The PDK used here is IHP SG13G2 with a modified .lib file: the timing, capacitance and power values were changed, while the .lef, .gds and wire RC files are unchanged. All results below are for the modified .lib, and differ from what the original PDK gives.

<file path="config.mk">
export PLATFORM = ihp-sg13g2
export DESIGN_NAME = fp_round_pack
export DESIGN_NICKNAME = d
export VERILOG_FILES = /design/src/rtl/fp_round_pack.sv
export SDC_FILE = /design/constraint.sdc
export NUM_CORES = 1
export LEC_CHECK = 0
export BUFFER_PORTS_ARGS = -buffer_cell sg13g2_buf_2
export CORE_UTILIZATION = 55
export CTS_CLUSTER_SIZE = 7
export DETAILED_ROUTE_END_ITERATION = 16
export LIB_FILES = /design/modified/sg13g2_stdcell_typ_1p20V_25C.lib
export PLACE_DENSITY = 0.75
export SETUP_SLACK_MARGIN = 0.05
export SYNTH_ARGS = -nofsm -noshare
export SYNTH_HDL_FRONTEND = slang
export SYNTH_SLANG_ARGS = --single-unit
</file>
<file path="constraint.sdc">
create_clock -name clk -period 7.6 [get_ports clk]
set_clock_uncertainty 0.15 [all_clocks]
set_input_delay 0.38 -clock clk [delete_from_list [all_inputs] [get_ports clk]]
set_output_delay 0.38 -clock clk [all_outputs]
set_load 0.05 [all_outputs]
</file>
<file path="src/rtl/fp_round_pack.sv">
// fp_round_pack: normalizes, rounds and packs the unpacked FP result stream
// from the multiplier/divider into binary32 or binary16, with final flags.
// Two-stage valid/ready pipeline:
//   stage 1 decides specials and normalizes (leading-zero count + shift),
//   stage 2 rounds, detects overflow/underflow and packs into the output regs.
`timescale 1ns/1ps

module fp_round_pack (
    input  logic        clk,
    input  logic        rst_n,
    input  logic        in_valid,
    output logic        in_ready,
    input  logic        in_sign,
    input  logic [7:0]  in_exp,
    input  logic [26:0] in_mant,
    input  logic [4:0]  in_flags,
    input  logic        in_mode_fp,
    input  logic        round_mode,
    output logic        out_valid,
    input  logic        out_ready,
    output logic [31:0] result,
    output logic [4:0]  flags,
    output logic        mode_fp_out
);

    // Exception flag bit positions (NV, DZ, OF, UF, NX from msb to lsb)
    localparam int F_NV = 4;
    localparam int F_DZ = 3;
    localparam int F_OF = 2;
    localparam int F_UF = 1;
    localparam int F_NX = 0;

    localparam logic [30:0] INF32_MAG  = 31'h7F800000;
    localparam logic [14:0] INF16_MAG  = 15'h7C00;

    // Leading-zero count of a 27-bit mantissa (27 when all zero)
    function automatic logic [4:0] lzc27(input logic [26:0] v);
        logic [4:0] n;
        logic       found;
        n     = 5'd0;
        found = 1'b0;
        for (int i = 26; i >= 0; i--) begin
            if (!found) begin
                if (v[i]) found = 1'b1;
                else      n = n + 5'd1;
            end
        end
        return n;
    endfunction

    // Round-up decision: nearest-even unless truncating toward zero
    function automatic logic round_up(input logic lsb, input logic g,
                                      input logic r, input logic s,
                                      input logic rtz);
        return rtz ? 1'b0 : (g & (r | s | lsb));
    endfunction

    // Overflowed binary32 magnitude: Inf when rounding to nearest, max finite when truncating
    function automatic logic [30:0] sat32(input logic rtz);
        return rtz ? 31'h7F7FFFFF : INF32_MAG;
    endfunction

    // Overflowed binary16 magnitude: Inf when rounding to nearest, max finite when truncating
    function automatic logic [14:0] sat16(input logic rtz);
        return rtz ? 15'h7BFF : INF16_MAG;
    endfunction

    // ------------------------------------------------------------------
    // Pipeline control
    // ------------------------------------------------------------------
    logic vld_p1_q;
    logic vld_p2_q;
    logic s1_adv;
    logic s2_adv;

    assign s2_adv   = !vld_p2_q | out_ready;
    assign s1_adv   = !vld_p1_q | s2_adv;
    assign in_ready = s1_adv;

    // ------------------------------------------------------------------
    // Stage 1: special decode and normalization
    // ------------------------------------------------------------------
    logic        is_nan_p0;
    logic        is_inf_p0;
    logic        is_zero_p0;
    logic [7:0]  exp_eff_p0;
    logic [4:0]  lzc_p0;
    logic [7:0]  max_sh_p0;
    logic [7:0]  sh_p0;
    logic [26:0] mant_n_p0;
    logic [7:0]  exp_n_p0;

    assign is_nan_p0  = (in_exp == 8'hFF) && (in_mant[25:3] != 23'd0);
    assign is_inf_p0  = (in_exp == 8'hFF) && (in_mant[25:3] == 23'd0);
    assign is_zero_p0 = (in_exp != 8'hFF) && (in_mant == 27'd0);

    // Exponent field 0 behaves as exponent 1 (subnormal scale)
    assign exp_eff_p0 = (in_exp == 8'd0) ? 8'd1 : in_exp;
    assign lzc_p0     = lzc27(in_mant);
    // Shift stops once the exponent reaches 1; anything left unnormalized is subnormal
    assign max_sh_p0  = exp_eff_p0 - 8'd1;
    assign sh_p0      = ({3'b000, lzc_p0} > max_sh_p0) ? max_sh_p0 : {3'b000, lzc_p0};
    assign mant_n_p0  = in_mant << sh_p0;
    assign exp_n_p0   = exp_eff_p0 - sh_p0;

    logic        sign_p1_d,    sign_p1_q;
    logic [7:0]  exp_p1_d,     exp_p1_q;
    logic [25:0] mant_p1_d,    mant_p1_q;
    logic        tiny_p1_d,    tiny_p1_q;
    logic        special_p1_d, special_p1_q;
    logic [31:0] spec_p1_d,    spec_p1_q;
    logic [4:0]  flags_p1_d,   flags_p1_q;
    logic        mode_p1_d,    mode_p1_q;
    logic        rm_p1_d,      rm_p1_q;

    // Stage-1 next state: special encodings and the normalized operand
    always_comb begin
        sign_p1_d    = in_sign;
        exp_p1_d     = exp_n_p0;
        mant_p1_d    = mant_n_p0[25:0];
        tiny_p1_d    = ~mant_n_p0[26];
        special_p1_d = is_nan_p0 | is_inf_p0 | is_zero_p0;
        flags_p1_d   = in_flags;
        mode_p1_d    = in_mode_fp;
        rm_p1_d      = round_mode;
        spec_p1_d    = 32'd0;
        if (is_nan_p0) begin
            spec_p1_d = in_mode_fp ? 32'h7FC00000 : 32'h00007E00;
        end else if (is_inf_p0) begin
            spec_p1_d = in_mode_fp ? {in_sign, 8'hFF, 23'd0}
                                   : {16'd0, in_sign, 5'h1F, 10'd0};
        end else if (is_zero_p0) begin
            spec_p1_d = in_mode_fp ? {in_sign, 31'd0} : {16'd0, in_sign, 15'd0};
        end
    end

    // Stage-1 valid: advances whenever the stage can hand off or is empty
    always_ff @(posedge clk) begin
        if (!rst_n) begin
            vld_p1_q <= 1'b0;
        end else if (s1_adv) begin
            vld_p1_q <= in_valid;
        end
    end

    // Stage-1 data: loads only on an accepted beat
    always_ff @(posedge clk) begin
        if (s1_adv && in_valid) begin
            sign_p1_q    <= sign_p1_d;
            exp_p1_q     <= exp_p1_d;
            mant_p1_q    <= mant_p1_d;
            tiny_p1_q    <= tiny_p1_d;
            special_p1_q <= special_p1_d;
            spec_p1_q    <= spec_p1_d;
            flags_p1_q   <= flags_p1_d;
            mode_p1_q    <= mode_p1_d;
            rm_p1_q      <= rm_p1_d;
        end
    end

    // ------------------------------------------------------------------
    // Stage 2: rounding, overflow/underflow and packing
    // ------------------------------------------------------------------
    logic [7:0]  ef32_p1;
    logic [30:0] base32_p1;
    logic [30:0] mag32_p1;
    logic [30:0] mag_ne32_p1;
    logic        ovf32_p1;
    logic        nx32_p1;

    assign ef32_p1     = tiny_p1_q ? 8'd0 : exp_p1_q;
    assign base32_p1   = {ef32_p1, mant_p1_q[25:3]};
    assign mag32_p1    = base32_p1 + {30'd0, round_up(mant_p1_q[3], mant_p1_q[2],
                                                      mant_p1_q[1], mant_p1_q[0], rm_p1_q)};
    // Overflow is judged on the nearest-rounded value so truncation still reports it
    assign mag_ne32_p1 = base32_p1 + {30'd0, round_up(mant_p1_q[3], mant_p1_q[2],
                                                      mant_p1_q[1], mant_p1_q[0], 1'b0)};
    assign ovf32_p1    = (mag_ne32_p1 >= INF32_MAG);
    assign nx32_p1     = mant_p1_q[2] | mant_p1_q[1] | mant_p1_q[0];

    logic signed [9:0] e16_p1;
    logic        g16_p1;
    logic        r16_p1;
    logic        s16_p1;
    logic [14:0] base16_p1;
    logic [14:0] mag16_p1;
    logic [14:0] mag_ne16_p1;
    logic        flush16_p1;
    logic        ovf16_p1;
    logic        nx16_p1;

    assign e16_p1      = $signed({2'b00, exp_p1_q}) - 10'sd112;
    assign g16_p1      = mant_p1_q[15];
    assign r16_p1      = mant_p1_q[14];
    assign s16_p1      = |mant_p1_q[13:0];
    assign base16_p1   = {e16_p1[4:0], mant_p1_q[25:16]};
    assign mag16_p1    = base16_p1 + {14'd0, round_up(mant_p1_q[16], g16_p1,
                                                      r16_p1, s16_p1, rm_p1_q)};
    assign mag_ne16_p1 = base16_p1 + {14'd0, round_up(mant_p1_q[16], g16_p1,
                                                      r16_p1, s16_p1, 1'b0)};
    // binary16 has no subnormal outputs here: anything below its normal range flushes
    assign flush16_p1  = (e16_p1 <= 10'sd0);
    assign ovf16_p1    = (e16_p1 >= 10'sd31) || (mag_ne16_p1 >= INF16_MAG);
    assign nx16_p1     = g16_p1 | r16_p1 | s16_p1;

    logic [31:0] result_d, result_q;
    logic [4:0]  flags_d,  flags_q;
    logic        mode_d,   mode_q;
    logic [4:0]  gen_p1;

    // Stage-2 next state: pick special, overflow, flush or rounded encoding
    always_comb begin
        gen_p1   = 5'd0;
        result_d = 32'd0;
        if (special_p1_q) begin
            result_d = spec_p1_q;
        end else if (mode_p1_q) begin
            if (ovf32_p1) begin
                result_d     = {sign_p1_q, sat32(rm_p1_q)};
                gen_p1[F_OF] = 1'b1;
                gen_p1[F_NX] = 1'b1;
            end else begin
                result_d     = {sign_p1_q, mag32_p1};
                gen_p1[F_NX] = nx32_p1;
                gen_p1[F_UF] = tiny_p1_q & nx32_p1;
            end
        end else begin
            if (flush16_p1) begin
                result_d     = {16'd0, sign_p1_q, 15'd0};
                gen_p1[F_UF] = 1'b1;
                gen_p1[F_NX] = 1'b1;
            end else if (ovf16_p1) begin
                result_d     = {16'd0, sign_p1_q, sat16(rm_p1_q)};
                gen_p1[F_OF] = 1'b1;
                gen_p1[F_NX] = 1'b1;
            end else begin
                result_d     = {16'd0, sign_p1_q, mag16_p1};
                gen_p1[F_NX] = nx16_p1;
            end
        end
        flags_d = flags_p1_q | gen_p1;
        mode_d  = mode_p1_q;
    end

    // Output stage: holds while stalled, cleared entirely by reset
    always_ff @(posedge clk) begin
        if (!rst_n) begin
            vld_p2_q <= 1'b0;
            result_q <= 32'd0;
            flags_q  <= 5'd0;
            mode_q   <= 1'b0;
        end else begin
            if (s2_adv) begin
                vld_p2_q <= vld_p1_q;
            end
            if (s2_adv && vld_p1_q) begin
                result_q <= result_d;
                flags_q  <= flags_d;
                mode_q   <= mode_d;
            end
        end
    end

    assign out_valid   = vld_p2_q;
    assign result      = result_q;
    assign flags       = flags_q;
    assign mode_fp_out = mode_q;

endmodule

</file>
<file path="ihp-sg13g2_excerpts/config.mk">
# From ihp-sg13g2/config.mk (excerpt)
# A value set with ?= is a default, which the design's own settings replace.
export DONT_USE_CELLS += \
sg13g2_lgcp_1 \
sg13g2_sighold \
sg13g2_slgcp_1 \
sg13g2_dfrbp_2
export IO_PLACER_V ?= Metal2
export IO_PLACER_H ?= Metal3
export CORE_MARGIN ?= 17.5
export PLACE_DENSITY ?= 0.65
export MIN_ROUTING_LAYER    ?= Metal2
export MAX_ROUTING_LAYER    ?= Metal5
</file>
<file path="ihp-sg13g2_excerpts/tech.lef">
# From ihp-sg13g2/lef/sg13g2_tech.lef (excerpt)
LAYER Metal2
  TYPE ROUTING ;
  DIRECTION VERTICAL ;
  PITCH 0.48 ;
  WIDTH 0.20 ;
END Metal2
LAYER Metal3
  TYPE ROUTING ;
  DIRECTION HORIZONTAL ;
  PITCH 0.42 ;
  WIDTH 0.20 ;
END Metal3
LAYER Metal4
  TYPE ROUTING ;
  DIRECTION VERTICAL ;
  PITCH 0.48 ;
  WIDTH 0.20 ;
END Metal4
LAYER Metal5
  TYPE ROUTING ;
  DIRECTION HORIZONTAL ;
  PITCH 0.42 ;
  WIDTH 0.20 ;
END Metal5
# From ihp-sg13g2/lef/sg13g2_stdcell.lef (excerpt)
SITE CoreSite
  CLASS CORE ;
  SIZE 0.48 BY 3.78 ;
END CoreSite
</file>
<file path="ihp-sg13g2_excerpts/setRC.tcl">
# From ihp-sg13g2/setRC.tcl (excerpt)
# kohm/um and pF/um, for estimates until the routed wires are extracted.
set_layer_rc -layer Metal2 -resistance 2.53519E-03 -capacitance 1.69121E-04
set_layer_rc -layer Metal3 -resistance 1.54329E-03 -capacitance 1.82832E-04
set_layer_rc -layer Metal4 -resistance 6.31424E-04 -capacitance 1.66454E-04
set_layer_rc -layer Metal5 -resistance 6.84051E-04 -capacitance 8.57431E-05
set_wire_rc -signal -resistance 2.07259E-03 -capacitance 1.73072E-04
set_wire_rc -clock -resistance 2.48603E-03 -capacitance 1.44812E-04
</file>
<file path="ihp-sg13g2_excerpts/modified/cells.lib">
/* Modified .lib (not the original IHP SG13G2 values) */
/* Excerpt of the modified library that the flow read. It holds, for a selection of cell families,
   the type with the most instances after synthesis. Some cells of the worst setup path after layout
   are included. Delay tables are given for some arcs of that path, cut to the rows and columns near
   its slews and loads. Of an arc's conditions, only those that set its delay on the path are kept.
   Further tables are examples, with their first few index points only. Other cells, attributes and
   tables are omitted. */
/* /design/modified/sg13g2_stdcell_typ_1p20V_25C.lib (modified) */
library (sg13g2_stdcell_typ_1p20V_25C) {
  delay_model : table_lookup;
  capacitive_load_unit (1,pf);
  leakage_power_unit : "1pW";
  time_unit : "1ns";
  voltage_unit : "1V";
  nom_voltage : 1.2;
  power_lut_template (POWER_7x7ds1) {
    variable_1 : input_transition_time;
    variable_2 : total_output_net_capacitance;
  }
  lu_table_template (TIMING_DELAY_7x7ds1) {
    variable_1 : input_net_transition;
    variable_2 : total_output_net_capacitance;
  }
  power_lut_template (passive_POWER_7x1ds1) {
    variable_1 : input_transition_time;
  }
  cell (sg13g2_a21oi_1) {
    area : 9.072;
    cell_leakage_power : 156.833;
    pin (Y) {
      direction : "output";
      function : "!((A1*A2)+B1)";
      timing () {
        related_pin : "A1";
        timing_sense : negative_unate;
        timing_type : combinational;
        cell_fall (TIMING_DELAY_7x7ds1) {
          index_1 ("0.174, 0.3294, 0.6408");
          index_2 ("0.001, 0.0234, 0.039");
          values ( \
            "0.0955529, 0.23456, 0.309577", \
            "0.123338, 0.298927, 0.386306", \
            "0.16212, 0.394965, 0.50524" \
          );
        }
      }
    }
    pin (A1) {
      direction : "input";
      capacitance : 0.0030742;
      rise_capacitance : 0.00304564;
      fall_capacitance : 0.00310276;
    }
    pin (A2) {
      direction : "input";
      capacitance : 0.00311048;
      rise_capacitance : 0.00315774;
      fall_capacitance : 0.00306322;
    }
    pin (B1) {
      direction : "input";
      capacitance : 0.00293586;
      rise_capacitance : 0.00300778;
      fall_capacitance : 0.00286395;
    }
  }
  cell (sg13g2_and2_1) {
    area : 9.072;
    cell_leakage_power : 205.039;
    pin (X) {
      direction : "output";
      function : "(A*B)";
      timing () {
        related_pin : "A";
        timing_sense : positive_unate;
        timing_type : combinational;
        cell_rise (TIMING_DELAY_7x7ds1) {
          index_1 ("0.0186, 0.0966, 0.174");
          index_2 ("0.001, 0.0234, 0.039");
          values ( \
            "0.103424, 0.210728, 0.278905", \
            "0.15364, 0.262462, 0.33052", \
            "0.186593, 0.296704, 0.365115" \
          );
        }
      }
    }
    pin (A) {
      direction : "input";
      capacitance : 0.00241543;
      rise_capacitance : 0.00241715;
      fall_capacitance : 0.0024137;
    }
    pin (B) {
      direction : "input";
      capacitance : 0.00240931;
      rise_capacitance : 0.00246002;
      fall_capacitance : 0.0023586;
    }
  }
  cell (sg13g2_buf_1) {
    area : 7.2576;
    cell_leakage_power : 266.967;
    pin (X) {
      direction : "output";
      function : "A";
      timing () {
        related_pin : "A";
        timing_sense : positive_unate;
        timing_type : combinational;
        cell_rise (TIMING_DELAY_7x7ds1) {
          index_1 ("0.0186, 0.0966, 0.174, 0.3294, 0.6408");
          index_2 ("0.001, 0.0234, 0.039, 0.0648");
          values ( \
            "0.0710723, 0.1649, 0.227214, 0.330071", \
            "0.118653, 0.213396, 0.275811, 0.378507", \
            "0.148417, 0.244214, 0.30651, 0.409379", \
            "0.190058, 0.289867, 0.352046, 0.45445", \
            "0.24604, 0.356081, 0.417727, 0.520001" \
          );
        }
      }
      internal_power () {
        related_pin : "A";
        rise_power (POWER_7x7ds1) {
          index_1 ("0.0186, 0.0966");
          index_2 ("0.001, 0.0234, 0.039");
          values ( \
            "0.00537155, 0.00575695, 0.00574706", \
            "0.00511647, 0.00543236, 0.00550456" \
          );
        }
      }
    }
    pin (A) {
      direction : "input";
      capacitance : 0.00174281;
      rise_capacitance : 0.0017654;
      fall_capacitance : 0.00172022;
    }
  }
  cell (sg13g2_dfrbpq_1) {
    area : 48.9888;
    cell_leakage_power : 862.772;
    pin (Q) {
      direction : "output";
      function : "IQ";
      timing () {
        related_pin : "CLK";
        timing_sense : non_unate;
        timing_type : rising_edge;
        cell_rise (TIMING_DELAY_7x7ds1) {
          index_1 ("0.0186, 0.0966, 0.174");
          index_2 ("0.001, 0.0234, 0.039");
          values ( \
            "0.217274, 0.307963, 0.368172", \
            "0.269497, 0.360986, 0.421356", \
            "0.305177, 0.396498, 0.456853" \
          );
        }
      }
    }
    pin (CLK) {
      direction : "input";
      capacitance : 0.00271429;
      rise_capacitance : 0.00290996;
      fall_capacitance : 0.002486;
      internal_power () {
        rise_power (passive_POWER_7x1ds1) {
          index_1 ("0.0186, 0.0966");
          values ( \
            "0.0111573, 0.0107671" \
          );
        }
      }
    }
    pin (D) {
      direction : "input";
      capacitance : 0.00139123;
      rise_capacitance : 0.00138134;
      fall_capacitance : 0.00140113;
    }
    pin (RESET_B) {
      direction : "input";
      capacitance : 0.00498493;
      rise_capacitance : 0.00499466;
      fall_capacitance : 0.00497681;
    }
    ff (IQ,IQN) {
      clear : "RESET_B'";
      clocked_on : "CLK";
      next_state : "D";
    }
  }
  cell (sg13g2_inv_1) {
    area : 5.4432;
    cell_leakage_power : 172.629;
    pin (Y) {
      direction : "output";
      function : "!(A)";
      timing () {
        related_pin : "A";
        timing_sense : negative_unate;
        timing_type : combinational;
        cell_fall (TIMING_DELAY_7x7ds1) {
          index_1 ("0.174, 0.3294");
          index_2 ("0.001, 0.0234, 0.039");
          values ( \
            "0.0655288, 0.197464, 0.255024", \
            "0.0831585, 0.263692, 0.337945" \
          );
        }
      }
    }
    pin (A) {
      direction : "input";
      capacitance : 0.00197854;
      rise_capacitance : 0.00201425;
      fall_capacitance : 0.00194284;
    }
  }
  cell (sg13g2_mux2_1) {
    area : 18.144;
    cell_leakage_power : 394.142;
    pin (X) {
      direction : "output";
      function : "(!S*A0)+(S*A1)";
      timing () {
        related_pin : "S";
        timing_sense : positive_unate;
        timing_type : combinational;
        when : "(!A0 * A1)";
        cell_rise (TIMING_DELAY_7x7ds1) {
          index_1 ("0.3294, 0.6408, 1.263");
          index_2 ("0.039, 0.0648");
          values ( \
            "0.487923, 0.609585", \
            "0.579711, 0.70162", \
            "0.708098, 0.829346" \
          );
        }
      }
    }
    pin (A0) {
      direction : "input";
      capacitance : 0.00266933;
      rise_capacitance : 0.00271009;
      fall_capacitance : 0.00262856;
    }
    pin (A1) {
      direction : "input";
      capacitance : 0.00276923;
      rise_capacitance : 0.00280982;
      fall_capacitance : 0.00272863;
    }
    pin (S) {
      direction : "input";
      capacitance : 0.0048483;
      rise_capacitance : 0.00489273;
      fall_capacitance : 0.00480387;
    }
  }
  cell (sg13g2_nand2_1) {
    area : 7.2576;
    cell_leakage_power : 125.931;
    pin (Y) {
      direction : "output";
      function : "!(A*B)";
    }
    pin (A) {
      direction : "input";
      capacitance : 0.00204901;
      rise_capacitance : 0.00207862;
      fall_capacitance : 0.0020194;
    }
    pin (B) {
      direction : "input";
      capacitance : 0.00211447;
      rise_capacitance : 0.00219818;
      fall_capacitance : 0.00203074;
    }
  }
  cell (sg13g2_nand2b_1) {
    area : 9.072;
    pin (Y) {
      direction : "output";
      function : "!(!A_N*B)";
      timing () {
        related_pin : "A_N";
        timing_sense : positive_unate;
        timing_type : combinational;
        cell_fall (TIMING_DELAY_7x7ds1) {
          index_1 ("0.0966, 0.174, 0.3294");
          index_2 ("0.001, 0.0234, 0.039");
          values ( \
            "0.0920124, 0.185742, 0.248048", \
            "0.111395, 0.205413, 0.267721", \
            "0.138371, 0.233451, 0.295997" \
          );
        }
      }
    }
    pin (A_N) {
      direction : "input";
      capacitance : 0.00159195;
      rise_capacitance : 0.00161319;
      fall_capacitance : 0.0015707;
    }
    pin (B) {
      direction : "input";
      capacitance : 0.00214801;
      rise_capacitance : 0.00223203;
      fall_capacitance : 0.002064;
    }
  }
  cell (sg13g2_nor2_1) {
    area : 7.2576;
    cell_leakage_power : 224.723;
    pin (Y) {
      direction : "output";
      function : "!(A+B)";
    }
    pin (A) {
      direction : "input";
      capacitance : 0.0031319;
      rise_capacitance : 0.00310255;
      fall_capacitance : 0.00316126;
    }
    pin (B) {
      direction : "input";
      capacitance : 0.00300663;
      rise_capacitance : 0.00308255;
      fall_capacitance : 0.0029307;
    }
  }
  cell (sg13g2_nor3_1) {
    area : 9.072;
    pin (Y) {
      direction : "output";
      function : "!(A+B+C)";
      timing () {
        related_pin : "C";
        timing_sense : negative_unate;
        timing_type : combinational;
        cell_rise (TIMING_DELAY_7x7ds1) {
          index_1 ("0.0186, 0.0966");
          index_2 ("0.001, 0.0234, 0.039");
          values ( \
            "0.0566191, 0.26358, 0.404293", \
            "0.0823258, 0.29388, 0.435144" \
          );
        }
      }
    }
    pin (A) {
      direction : "input";
      capacitance : 0.00310131;
      rise_capacitance : 0.00305923;
      fall_capacitance : 0.00314337;
    }
    pin (B) {
      direction : "input";
      capacitance : 0.00311293;
      rise_capacitance : 0.00310303;
      fall_capacitance : 0.00312284;
    }
    pin (C) {
      direction : "input";
      capacitance : 0.00298572;
      rise_capacitance : 0.00306547;
      fall_capacitance : 0.00290598;
    }
  }
  cell (sg13g2_o21ai_1) {
    area : 9.072;
    cell_leakage_power : 181.095;
    pin (Y) {
      direction : "output";
      function : "!((A1+A2)*B1)";
      timing () {
        related_pin : "A2";
        timing_sense : negative_unate;
        timing_type : combinational;
        cell_fall (TIMING_DELAY_7x7ds1) {
          index_1 ("0.0966, 0.174, 0.3294");
          index_2 ("0.001, 0.0234, 0.039");
          values ( \
            "0.104485, 0.281797, 0.390374", \
            "0.125703, 0.330079, 0.443802", \
            "0.150804, 0.407829, 0.535245" \
          );
        }
      }
      internal_power () {
        related_pin : "B1";
        rise_power (POWER_7x7ds1) {
          index_1 ("0.0186, 0.0966");
          index_2 ("0.001, 0.0234, 0.039");
          values ( \
            "0.000932116, 0.00121478, 0.00121058", \
            "0.000847703, 0.00108487, 0.00110632" \
          );
        }
      }
    }
    pin (A1) {
      direction : "input";
      capacitance : 0.00286582;
      rise_capacitance : 0.00294455;
      fall_capacitance : 0.00278708;
    }
    pin (A2) {
      direction : "input";
      capacitance : 0.00283951;
      rise_capacitance : 0.00299841;
      fall_capacitance : 0.00268061;
    }
    pin (B1) {
      direction : "input";
      capacitance : 0.00272819;
      rise_capacitance : 0.00280468;
      fall_capacitance : 0.00265169;
    }
  }
  cell (sg13g2_or2_1) {
    area : 9.072;
    cell_leakage_power : 237.833;
    pin (X) {
      direction : "output";
      function : "(A+B)";
      timing () {
        related_pin : "A";
        timing_sense : positive_unate;
        timing_type : combinational;
        cell_rise (TIMING_DELAY_7x7ds1) {
          index_1 ("0.0186, 0.0966");
          index_2 ("0.001, 0.0234");
          values ( \
            "0.0766587, 0.166384", \
            "0.127201, 0.217638" \
          );
        }
      }
    }
    pin (A) {
      direction : "input";
      capacitance : 0.00204906;
      rise_capacitance : 0.00204122;
      fall_capacitance : 0.0020569;
    }
    pin (B) {
      direction : "input";
      capacitance : 0.00190661;
      rise_capacitance : 0.00194964;
      fall_capacitance : 0.00186357;
    }
  }
  cell (sg13g2_tiehi) {
    area : 7.2576;
    cell_leakage_power : 94.6477;
    pin (L_HI) {
      direction : "output";
      function : "1";
    }
  }
  cell (sg13g2_xnor2_1) {
    area : 14.5152;
    cell_leakage_power : 395.377;
    pin (Y) {
      direction : "output";
      function : "!(A^B)";
      timing () {
        related_pin : "A";
        timing_sense : non_unate;
        timing_type : combinational;
        cell_rise (TIMING_DELAY_7x7ds1) {
          index_1 ("0.0186, 0.0966, 0.174");
          index_2 ("0.001, 0.0234");
          values ( \
            "0.0533082, 0.182687", \
            "0.080299, 0.214211", \
            "0.0970663, 0.24144" \
          );
        }
      }
    }
    pin (A) {
      direction : "input";
      capacitance : 0.00416012;
      rise_capacitance : 0.00418469;
      fall_capacitance : 0.00413556;
    }
    pin (B) {
      direction : "input";
      capacitance : 0.00376535;
      rise_capacitance : 0.00378111;
      fall_capacitance : 0.00374959;
    }
  }
}
</file>
(results with the modified .lib)
---- Cells and area after synthesis, for the excerpt's cell types ----
cells by type
  library cell      count  total area (um^2)
  o21ai_1           131    1,188.4
  buf_1             113    820.1
  nand2_1           103    747.5
  dfrbpq_1          90     4,409.0
  nor2_1            87     631.4
  a21oi_1           86     780.2
  mux2_1            44     798.3
  nor3_1            43     390.1
  inv_1             42     228.6
  xnor2_1           28     406.4
  nand2b_1          27     244.9
  and2_1            25     226.8
  or2_1             13     117.9
  tiehi             1      7.3
  other types (18)  258    3,558.8
  all cells         1,091  14,555.9

---- Cell delays on the worst setup path of the routed design ----
Loads are pin plus wire capacitance. Wire resistance can move a delay away from a plain table lookup.
start of the path
  path type ............................... input to register
  arrival at the input port ............... 0.3800 ns
arc by arc
  library cell  timing arc  edges       input wire delay (ns)  input slew (ns)  load capacitance (pF)  arc delay (ns)
  buf_2         A->X        rise->rise  0.0000                 0.0001           0.0074                 0.0813
  buf_1         A->X        rise->rise  0.0001                 0.0368           0.0358                 0.2254
  inv_1         A->Y        rise->fall  0.0005                 0.2163           0.0036                 0.0872
  a221oi_1      A1->Y       fall->rise  0.0000                 0.0631           0.0176                 0.3001
  buf_1         A->X        rise->rise  0.0002                 0.3044           0.0198                 0.2664
  o21ai_1       A2->Y       rise->fall  0.0001                 0.1312           0.0031                 0.1314
  buf_1         A->X        fall->fall  0.0000                 0.0839           0.0300                 0.2161
  nand2b_1      A_N->Y      fall->fall  0.0006                 0.1413           0.0090                 0.1367
  nor3_1        C->Y        fall->rise  0.0001                 0.0724           0.0188                 0.2412
  buf_1         A->X        rise->rise  0.0003                 0.2770           0.0365                 0.3263
  a21oi_1       A1->Y       rise->fall  0.0007                 0.2218           0.0202                 0.2326
  a221oi_1      B2->Y       fall->rise  0.0003                 0.1838           0.0095                 0.2627
  nor3_1        C->Y        rise->fall  0.0001                 0.2093           0.0079                 0.0974
  o21ai_1       A2->Y       fall->rise  0.0001                 0.1177           0.0072                 0.2340
  a22oi_1       B1->Y       rise->fall  0.0000                 0.1986           0.0081                 0.1360
  a221oi_1      B1->Y       fall->rise  0.0001                 0.1048           0.0437                 0.5589
  mux2_1        S->X        rise->rise  0.0011                 0.6502           0.0442                 0.6062
  buf_2         A->X        rise->rise  0.0004                 0.3190           0.0443                 0.3183
  buf_2         A->X        rise->rise  0.0006                 0.1484           0.0738                 0.3139
  buf_1         A->X        rise->rise  0.0008                 0.2241           0.0591                 0.4008
  mux4_1        S0->X       rise->fall  0.0010                 0.3506           0.0036                 0.5241
  a21oi_1       B1->Y       fall->rise  0.0000                 0.0782           0.0072                 0.1142
  o21ai_1       A2->Y       rise->fall  0.0000                 0.1000           0.0047                 0.1350
  o21ai_1       A1->Y       fall->rise  0.0000                 0.1188           0.0035                 0.1983
  o21ai_1       B1->Y       rise->fall  0.0000                 0.1325           0.0016                 0.0999
end of the path
  arrival ................................. 6.6316 ns
  data required time ...................... 7.6704 ns
  slack ................................... 1.0388 ns

(results with the modified .lib)
==> out/qor_table.md <==
| Stage | Item | Reported |
|:---|:---|:---|
| clock network | Clock edge transition at the registers on the reported setup and hold paths | 40 ps |
| place | Post-Place Worst Slack | 771 ps |
| detailed routing | Routed Metal2 length | 16200 um |
| sta | Count of final setup violators | 0 |
| sta | RSZ-0062 raised after global routing | false |
| place | Detailed placer's ending HPWL | 25600 um |
| clock network | Number of CTS-inserted buffers | 17 |
| floorplan | Area of the die | 0.0391 mm2 |
| clock network | Number of sinks handled by clock tree synthesis | 90 |
| status | Status | complete, but fails checks |
| status | Violations in the final reports | max-fanout violations |
| logic synthesis | Gate count of the mapped netlist | 1091 |
| run | Maximum capacitance violations | 0 |
| grt | Wire length of the first global-routing pass | 50300 um |
| logic synthesis | Netlist area before placement | 0.0146 mm2 |
| clock network | CTS tree | built |
| sta | Final cycle utilization of the critical path | 86.3% |
| detailed routing | Post-detailed-route count of antenna-violating nets | 0 |
| clock network | Depth of the CTS H-tree | 4 |
| sta | Final slew viol count | 0 |
| place | Cell Area, Placed | 0.0154 mm2 |
| sta | Max-fanout violation count | 1 |
| floorplan | Number of tapcells | 0 |
| logic synthesis | Flop and latch count out of synthesis | 90 |
| place | Final GP Congestion | 0.539 |
| clock network | Number of resized instances in the post-cts repair step | 0 |
| floorplan | Width of the die | 198 um |
| floorplan | Row cnt | 42 |
| sta | Max Clk Rate | 0.152 GHz |
| power | Total power | 1420 uW |
| grt | GR Layer Usage Metal3 | 16.4% |
| logic synthesis | Xor-xnor portion of the synthesized cell area | 4.09% |
| detailed routing | Wirelength per Cell | 25.8 um |
| sta | Worst setup margin | 1040 ps |
| detailed routing | Total Metal4 wirelength after detailed routing | 1730 um |
| logic synthesis | Simple-Gate Fraction of Synth Area | 25.8% |
| grt | GRT Metal4 Usage | 0.295% |
| power | Cell area power density | 87.8 mW/mm2 |
| detailed routing | DRC violations left | 0 |
| clock network | Hold buffer count at CTS | 0 |
| clock network | Buffers inserted during post-CTS setup optimization | 0 |
| cells and area | Total Nets Final | 1272 |
| critical path | Kind of end point of the critical path | flop |
| floorplan | Area of the core | 0.0258 mm2 |
| sta | Hold violation count in the final report | 0 |
| detailed routing | First-pass detailed-route iteration total | 5 |
| floorplan | Chip height | 198 um |
| floorplan | Initial standard-cell utilization of the core | 56.5% |
| critical path | Biggest cell delay along the critical path | 610 ps |
| critical path | CP required | 7670 ps |
| detailed routing | Vias per Instance | 6.55 |
| logic synthesis | Share of synthesized area occupied by flip-flops and latches | 30.3% |
| sta | Pin slew with the least headroom to its limit | 650 ps |
| cells and area | Area added between synthesis and finish | 11.4% |
| critical path | WS Path Type | primary input to flop |
| critical path | Data arrival, critical path | 6630 ps |
| sta | Final Critical Period | 6560 ps |
| sta | Final-layout setup total negative slack | 0 ps |
| critical path | Slowest-stage cell, CP | mux2_1 |
| grt | Pin count of the biggest net entering global routing | 17 |
| grt | Initial antenna violation count | 0 |
| grt | Most congested layer reported by global routing | Metal2 |
| cells and area | Most common cell after layout, fill and taps aside | o21ai_1 |
| cells and area | Diodes inserted | 0 |
| cells and area | Utilization after layout | 62.9% |
| detailed routing | Metal3 WL post-DR | 13700 um |
| sta | Relative slew slack | 74.1% |
| logic synthesis | Combinational family with the most area after synthesis | simple AND/OR/NAND/NOR gates |
| floorplan | Number of ports placed on the die boundary | 87 |
| place | Number of port buffers | 86 |
| logic synthesis | Number of warnings printed during yosys synthesis | 1 |
| detailed routing | Total via count after detailed routing | 8053 |
| hold path | Type of the most critical hold path | primary input to flop |
| cells and area | Post-route standard cell area excluding fillers | 0.0162 mm2 |
| critical path | Setup crit start kind | primary input |
| grt | Metal2 track utilization from global routing | 28.1% |
| detailed routing | 1st-iter DRT viols | 499 |
| grt | Global-route congestion overflow total | 0 |
| logic synthesis | Compound-gate portion of the synthesized area | 19.2% |
| logic synthesis | Average footprint of a synthesized cell | 13.3 um2 |
| cells and area | Proportion of layout cells with a drive suffix above 1 | 9.28% |
| grt | Global Route Usage Sum | 10.9% |
| clock network | Master cell of the clock root buffer | buf_8 |
| power | Maximum resistive drop on vdd | 0.00564 V |
| detailed routing | Wirelength, routed | 31700 um |
| cells and area | Top library cells by usage in the layout, fill and taps aside | 131 x o21ai_1, 103 x nand2_1, 90 x dfrbpq_1, 90 x tiehi, 88 x buf_2 |
| clock network | Maximum buffer depth of the clock tree | 2 |
| power | Leakage power | 1.15 uW |
| logic synthesis | Fraction of synthesized cell area taken by the top area cell type | 30.3% |
| logic synthesis | Commonest register cell after synthesis | dfrbpq_1 |
| clock network | Worst skew pair latency | 410 ps |
| grt | Vias in the first global route | 7855 |
| logic synthesis | Distinct cells, synth | 32 |
| logic synthesis | Top cell type by total area after synthesis | dfrbpq_1 |
| logic synthesis | Largest cells by area after synthesis | dfrbpq_1 30%, o21ai_1 8.2%, buf_1 5.6% |
| critical path | Largest fanout on the critical path | 8 |
| logic synthesis | Mux contribution to synthesized area | 10.7% |
-- cells in the mapped netlist, types with 19 or more instances --
cell type / instances
mux2_1: 44
a22oi_1: 28
dfrbpq_1: 90
and2_1: 25
nand4_1: 23
nand2_1: 103
nor2_1: 87
xnor2_1: 28
o21ai_1: 131
nand3_1: 41
nand2b_1: 27
a21oi_1: 86
nor3_1: 43
mux4_1: 20
buf_1: 113
nor2b_1: 19
a21o_1: 20
inv_1: 42
-- state kept, by name, summed over array words and instances, names as in the netlist --
signal and flops:
tiny_p1_q 1, flags_p1_q 5, sign_p1_q 1, out_valid 1, flags 5, result 32, spec_p1_q 6, mode_fp_out 1
vld_p1_q 1, exp_p1_q 8, rm_p1_q 1, mode_d 1, special_p1_q 1, mant_p1_q 26
-- power breakdown --
part | internal [uW] | switching, uW
clock network | 324 | 136
registers | 695 | 28.9
logic | 81.7 | 157
total | 1100 | 322
-- per-layer routing --
layer	share of wire [%]	vias up
Metal4	5.5	8
Metal5	0.10	-
Metal1	-	4074
Metal2	51	3665
Metal3	43	306
-- layout make-up --
| cell class | count | area [um2] |
|---|---|---|
| Tie cell | 90 | 653 |
| Multi-Input combinational cell | 815 | 8700 |
| Sequential cell | 90 | 4410 |
| Fill cell | 1411 | 9550 |
| Timing Repair Buffer | 169 | 1390 |
| Clock buffer | 23 | 836 |
| Inverter | 42 | 229 |
-- stage by stage --
stage	cells	hold WS (ps)
after floorplan	1180	210
after global placement	1206	230
after detailed placement	1206	246
after CTS	1229	56.8
after global routing	1229	57.8
final	1229	77.8
-- critical path, delay by kind of cell --
kind	cells	cell delay [ps]
compound gates	11	2390
buf+inv	9	2250
mux	2	1130
simple gates	3	480
-- cells by family after synthesis --
logic type	after synthesis
AOI/OAI and AO/OA	283
and+or+nand+nor	427
xor gates and xnor gates	41
DFF	90
other	1
buffers and inverters	185
muxes	64
-- final timing paths --
check                             startpoint                    endpoint  slack (ps)  cells after the start
setup reg to reg  mant_p1_q[4]$_SDFFCE_PP0P_      result[0]$_SDFFE_PN0P_        3750                     15
hold reg to reg   mant_p1_q[1]$_SDFFCE_PP0P_  mant_p1_q[1]$_SDFFCE_PP0P_         250                      2
hold / removal                      in_valid       vld_p1_q$_SDFFE_PN0P_          80                      3
setup / recovery                 in_mant[25]     mant_p1_q[24]$_DFFE_PP_        1040                     25
Power figures use the tool's default switching activity.
